==> src/rtl/spi_cfg_regs.sv <==
// spi_cfg_regs: SPI mode-0 write-only configuration target.
// Receives 16-bit frames {rw, addr[6:0], data[7:0]} MSB first and commits
// writes into five 8-bit control registers used by the PWM/output stage.
// SCLK/COPI/nCS are asynchronous to clk and are synchronised here.
module spi_cfg_regs #(
  parameter int         SYNC_STAGES = 2,
  parameter logic [6:0] MAX_ADDR    = 7'h04
) (
  input  logic       clk,
  input  logic       rst_n,
  input  logic       SCLK,
  input  logic       COPI,
  input  logic       nCS,
  output logic [7:0] en_reg_out_7_0,
  output logic [7:0] en_reg_out_15_8,
  output logic [7:0] en_reg_pwm_7_0,
  output logic [7:0] en_reg_pwm_15_8,
  output logic [7:0] pwm_duty_cycle,
  output logic       wr_strobe,
  output logic       frame_err
);

  // Pin bit order inside the synchroniser: {nCS, COPI, SCLK}.
  // Idle bus reset value: SCLK low, COPI low, nCS high.
  localparam logic [2:0] PIN_RST  = 3'b100;
  localparam logic [4:0] CNT_FULL = 5'd16;
  localparam logic [4:0] CNT_SAT  = 5'd17;

  typedef enum logic [1:0] {
    IDLE   = 2'd0,
    SHIFT  = 2'd1,
    COMMIT = 2'd2
  } state_t;

  logic [SYNC_STAGES-1:0][2:0] sync_q;
  logic                        sclk_h;
  logic                        cs_h;
  logic                        sclk_s;
  logic                        copi_s;
  logic                        cs_s;
  logic                        sclk_rise;
  logic                        cs_fall;
  logic                        cs_rise;

  state_t                      state;
  state_t                      state_nxt;
  logic                        fall_pend;
  logic                        start;
  logic                        shift_en;
  logic                        commit;

  logic [15:0]                 shreg;
  logic [4:0]                  cnt;
  logic [6:0]                  addr;
  logic                        len_ok;
  logic                        addr_ok;
  logic [4:0][7:0]             cfg;

  // Synchroniser chain: stage 0 samples the pins, each stage shifts one deeper.
  always_ff @(posedge clk or negedge rst_n) begin
    if (!rst_n) begin
      sync_q <= {SYNC_STAGES{PIN_RST}};
    end else begin
      sync_q[0] <= {nCS, COPI, SCLK};
      for (int i = 1; i < SYNC_STAGES; i++) sync_q[i] <= sync_q[i-1];
    end
  end

  assign sclk_s = sync_q[SYNC_STAGES-1][0];
  assign copi_s = sync_q[SYNC_STAGES-1][1];
  assign cs_s   = sync_q[SYNC_STAGES-1][2];

  // History flops for edge detection. nCS history resets high so a pin held
  // low through reset produces a fresh cs_fall once reset releases.
  always_ff @(posedge clk or negedge rst_n) begin
    if (!rst_n) begin
      sclk_h <= 1'b0;
      cs_h   <= 1'b1;
    end else begin
      sclk_h <= sclk_s;
      cs_h   <= cs_s;
    end
  end

  assign sclk_rise = sclk_s & ~sclk_h;
  assign cs_fall   = ~cs_s & cs_h;
  assign cs_rise   = cs_s & ~cs_h;

  // FSM state register.
  always_ff @(posedge clk or negedge rst_n) begin
    if (!rst_n) state <= IDLE;
    else        state <= state_nxt;
  end

  // A cs_fall arriving during COMMIT is remembered and consumed in IDLE.
  always_ff @(posedge clk or negedge rst_n) begin
    if (!rst_n)                          fall_pend <= 1'b0;
    else if (state == COMMIT && cs_fall) fall_pend <= 1'b1;
    else if (state == IDLE)              fall_pend <= 1'b0;
  end

  // Frame decode, evaluated while the frame sits in COMMIT.
  assign addr    = shreg[14:8];
  assign len_ok  = (cnt == CNT_FULL);
  assign addr_ok = (addr <= MAX_ADDR);

  // Next-state logic and the commit pulses. cs_rise takes priority over a
  // coincident sclk_rise, so that last bit is dropped.
  always_comb begin
    state_nxt = state;
    start     = 1'b0;
    shift_en  = 1'b0;
    commit    = 1'b0;
    wr_strobe = 1'b0;
    frame_err = 1'b0;
    case (state)
      IDLE: begin
        if (cs_fall || fall_pend) begin
          state_nxt = SHIFT;
          start     = 1'b1;
        end
      end
      SHIFT: begin
        if (cs_rise)        state_nxt = COMMIT;
        else if (sclk_rise) shift_en  = 1'b1;
      end
      COMMIT: begin
        state_nxt = IDLE;
        commit    = 1'b1;
        wr_strobe = len_ok & shreg[15] & addr_ok;
        frame_err = ~len_ok | ~addr_ok;
      end
      default: state_nxt = IDLE;
    endcase
  end

  // Shift register and bit counter; the counter parks at 17 to flag an
  // overlength frame without wrapping back to a legal count.
  always_ff @(posedge clk or negedge rst_n) begin
    if (!rst_n) begin
      shreg <= 16'h0000;
      cnt   <= 5'd0;
    end else if (start) begin
      shreg <= 16'h0000;
      cnt   <= 5'd0;
    end else if (shift_en) begin
      shreg <= {shreg[14:0], copi_s};
      cnt   <= (cnt == CNT_SAT) ? CNT_SAT : cnt + 5'd1;
    end
  end

  // Register file: exactly one entry written per valid write frame.
  always_ff @(posedge clk or negedge rst_n) begin
    if (!rst_n) begin
      cfg <= '0;
    end else if (wr_strobe && addr < 7'd5) begin
      cfg[addr[2:0]] <= shreg[7:0];
    end
  end

  assign en_reg_out_7_0  = cfg[0];
  assign en_reg_out_15_8 = cfg[1];
  assign en_reg_pwm_7_0  = cfg[2];
  assign en_reg_pwm_15_8 = cfg[3];
  assign pwm_duty_cycle  = cfg[4];

endmodule

==> config.mk <==
export PLATFORM = asap7
export DESIGN_NAME = spi_cfg_regs
export DESIGN_NICKNAME = d
export VERILOG_FILES = /design/src/rtl/spi_cfg_regs.sv
export SDC_FILE = /design/constraint.sdc
export NUM_CORES = 1
export LEC_CHECK = 0
export ABC_CLOCK_PERIOD_IN_PS = 300
export BUFFER_PORTS_ARGS = -buffer_cell BUFx4_ASAP7_75t_R
export CAP_MARGIN = 30
export CORE_MARGIN = 1
export CORE_UTILIZATION = 25
export CORNER = TC
export DETAILED_ROUTE_END_ITERATION = 10
export GPL_ROUTABILITY_DRIVEN = 1
export GPL_TIMING_DRIVEN = 0
export PLACE_DENSITY = 0.55
export SLEW_MARGIN = 20
export SYNTH_ARGS = -nofsm -noshare
export SYNTH_HDL_FRONTEND = slang
export SYNTH_SLANG_ARGS = --single-unit
==> constraint.sdc <==
# times in ps, capacitances in fF
create_clock -name clk -period 300 [get_ports clk]
set_clock_uncertainty 5 [all_clocks]
set_input_delay 45 -clock clk [delete_from_list [all_inputs] [get_ports clk]]
set_output_delay 45 -clock clk [all_outputs]
set_load 1 [all_outputs]
==> run summary <==
Detailed routing
- 0 — Final ANT Viol Nets
- 6.12 — per-cell via count in the routed design
- 3465 — count of vias placed by the detailed router
- 3 — first-pass detailed-route iteration total
- 1.79 um — routed length per placed instance
- 0 — number of DRC violations after detailed routing
- 69 — detailed router's first-iteration violation count
- 1010 um — final wirelength

STA
- 37.7% — worst slew margin relative to its limit
- -20.4 ps — smallest setup slack after layout
- 3120 MHz — fmax
- 199 ps — measured slew at the worst slew-check pin
- 320 ps — minimum period implied by the final worst setup slack
- 4.87 ps — final-layout worst hold slack
- 1 — Setup Viol. Count Final
- 0 — Slew Viols, Final
- yes — setup repair after global routing missed its margin
- -20.4 ps — total negative slack
- 0 — Final Hold Violating Endpoints
- 107% — portion of the clock cycle consumed by the worst path in the final layout

Worst setup path
- 1 — number of buffers and inverters on the critical path
- pwm_duty_cycle[7] — endpoint of the worst register-to-register path
- 10 ps — setup slack on the worst flop-to-flop path
- AND5x2 — cell type with the highest occurrence count on the critical path
- simple AND/OR/NAND/NOR gates — kind of cell adding the most delay to the critical path
- 4 — instance count on the critical path
- AND5x2 > AND5x2 > AOI211x1 > BUFx4f — Cell Chain, Critical Path
- flip-flop — nature of the critical path startpoint
- 270 ps — arrival time at the worst endpoint
- 3 — Critical Path Fanout Max
- 250 ps — endpoint required time on the critical path
- output port — Critical Path End Type
- 64 ps — largest stage delay on the critical path
- cnt[2] — r2r startpoint
- reg2out — critical path class
- DFFASRHQNx1 — slowest stage cell on the critical path
- 5 — depth of the worst register-to-register path

Clocking
- 3 — htree depth
- 9 — cts bufs inserted
- 2 — CTS Buffer Depth
- 72 — sinks on the clock net
- 63 ps — Worst-Skew Late Latency
- BUFx4 — buffer type at the clock tree root
- 22 ps — clock-pin slew of the registers on the worst-case setup and hold paths
- built — CTS tree

Logic synthesis
- DFFASRHQNx1 — library cell with the highest instance count after synthesis
- 50.7 sq um — netlist area before placement
- 100% — async set-or-reset flop fraction in the synthesized netlist
- 53.8% — portion of synthesized cell area occupied by the leading cell type
- 31 — distinct cell type count after synthesis
- 72 x DFFASRHQNx1, 57 x INVx1, 41 x AOI21x1 — cell types with the highest counts after synthesis
- 53.8% — portion of the post-synthesis area used by sequential elements
- DFFASRHQNx1 — cell type contributing the most total cell area after synthesis
- DFFASRHQNx1 54%, AOI21x1 9.4%, AND5x1 7.4% — ranking of synthesized cells by area
- 314 — number of instances in the synthesized netlist
- 0.161 sq um — syn_area_per_cell
- 72 — register bit count reported by yosys
- 1 — yosys synthesis warning count
- DFFASRHQNx1 — most used flip-flop cell after synthesis

Power
- 1.97 mV — largest voltage drop on the vdd net
- 51.7 nW — static power due to leakage
- 0.501 mW — overall power after layout
- 7770 nW/um^2 — Cell Pwr Density

Final layout
- 27.1% — area growth from synthesis to final layout
- 29.2% — fraction of final layout cells with drive strength greater than 1
- 566 — final cell count without fillers
- 462 — net total in the final layout
- 0 — Inserted Diodes

Run status
- setup timing — failing checks
- complete, but fails checks — run status

Floorplan
- 264 sq um — Die Area
- 25.4% — starting density of the core
- 52 — placement row count
- 16.2 um — die height
- 16.2 um — Die Span X
- 47 — number of primary I/O pins
- 199 sq um — CORE AREA

GRT
- 1660 um — global-route wire length before repair
- 3289 — vias in the first global route
- 4.93% — global-route usage over all layers
- 73 — largest net degree at the start of global routing
- 0 — total grt overflow

Placed design
- 535 — placed cell count
- 46 — Buffers on Ports
- -6.08 ps — pre-CTS setup slack
- 725 um — Post-DP HPWL
- 0.547 — final weighted congestion in routability-driven placement

Run
- 0 — number of maximum-capacitance constraint violations

Hold path
- in2async — Hold Crit Class

sequential cells by signal, summed over array words and instances, names as in the netlist, 2 cells and up:
register,cells
en_reg_out_15_8,8
shreg,16
en_reg_pwm_15_8,8
sync_q,3
pwm_duty_cycle,8
cnt,5
en_reg_pwm_7_0,8
en_reg_out_7_0,8
state,2
stage by stage:
step / cell area [sq um] / util (%)
2_1_floorplan: 53.8 / -
3_3_place_gp: 61.5 / 30.9
3_5_place_dp: 61.5 / 30.9
4_1_cts: 64.7 / 32.5
5_1_grt: 64.4 / 32.3
6_report: 64.4 / 32.3
cells in the final DEF, fill, tap and decap left out, types with 3 or more instances in the layout:
cell type and instances:
BUFx3 17, OR4x2 3, TIEHIx1 72, BUFx4 54, AND5x1 32, OAI22x1 16, DFFASRHQNx1 72, BUFx6f 5
AOI21x1 41, INVx1 57, OR5x1 5, BUFx2 28, AND2x2 5, AND4x1 4, NAND2x1 8, AND4x2 9
OR3x1 3, OAI21x1 3, AO21x1 6
worst max-delay path by stage:
stage,from,end,slack [ps]
3_5_place_dp,shreg[14],frame_err,-6
3_3_place_gp,shreg[14],frame_err,-9
6_report,shreg[13],frame_err,-20
2_1_floorplan,state[1],shreg[10],30
5_1_grt,shreg[11],frame_err,-32
4_1_cts,cnt[0],frame_err,-40
final cells by class:
| cell class | count | area (sq um) |
|---|---|---|
| tie cells | 72 | 3.15 |
| plain buffers | 30 | 2.58 |
| multi-input cells | 150 | 18.0 |
| inverters | 58 | 2.55 |
| clock buffers | 12 | 1.24 |
| fillers | 940 | 135 |
| well taps | 104 | 3.03 |
| flip-flops and latches | 72 | 27.3 |
| repair buffers | 64 | 6.24 |
| clock inverters | 4 | 0.350 |
power by group:
part	switching (mW)	internal (mW)	total [mW]
Combinational	0.0773	0.0406	0.118
Sequential	0.0139	0.189	0.203
Clock	0.102	0.0780	0.180
layer usage:
layer	global-route usage [%]	wire length [um]	share of wire, %
M7	0	0	0
M6	0	0	0
M5	1.35	21	2.1
M4	2.11	82	8.1
M3	9.97	516	51
M2	10.6	390	39
repair_timing:
action / CTS / global route
cloned: 0 / 0
setup buffers: 11 / 1
hold buffers: 6 / 0
hold endpoints to repair: 3 / 0
pin swaps: 1 / 3
endpoints found under the setup margin: 2 / 10
gates resized for setup: 6 / 2
cells by family (layout without fill, tap and decap cells):
kind of cell,Yosys count,in the layout,synth area share [%]
other,1,72,0.0863
AO/OA/AOI/OAI,73,73,18.2
AND/OR/NAND/NOR,77,77,17.0
buffers and inverters,91,168,10.8
flip-flops,72,72,53.8
(Power assumes the default switching activity.)
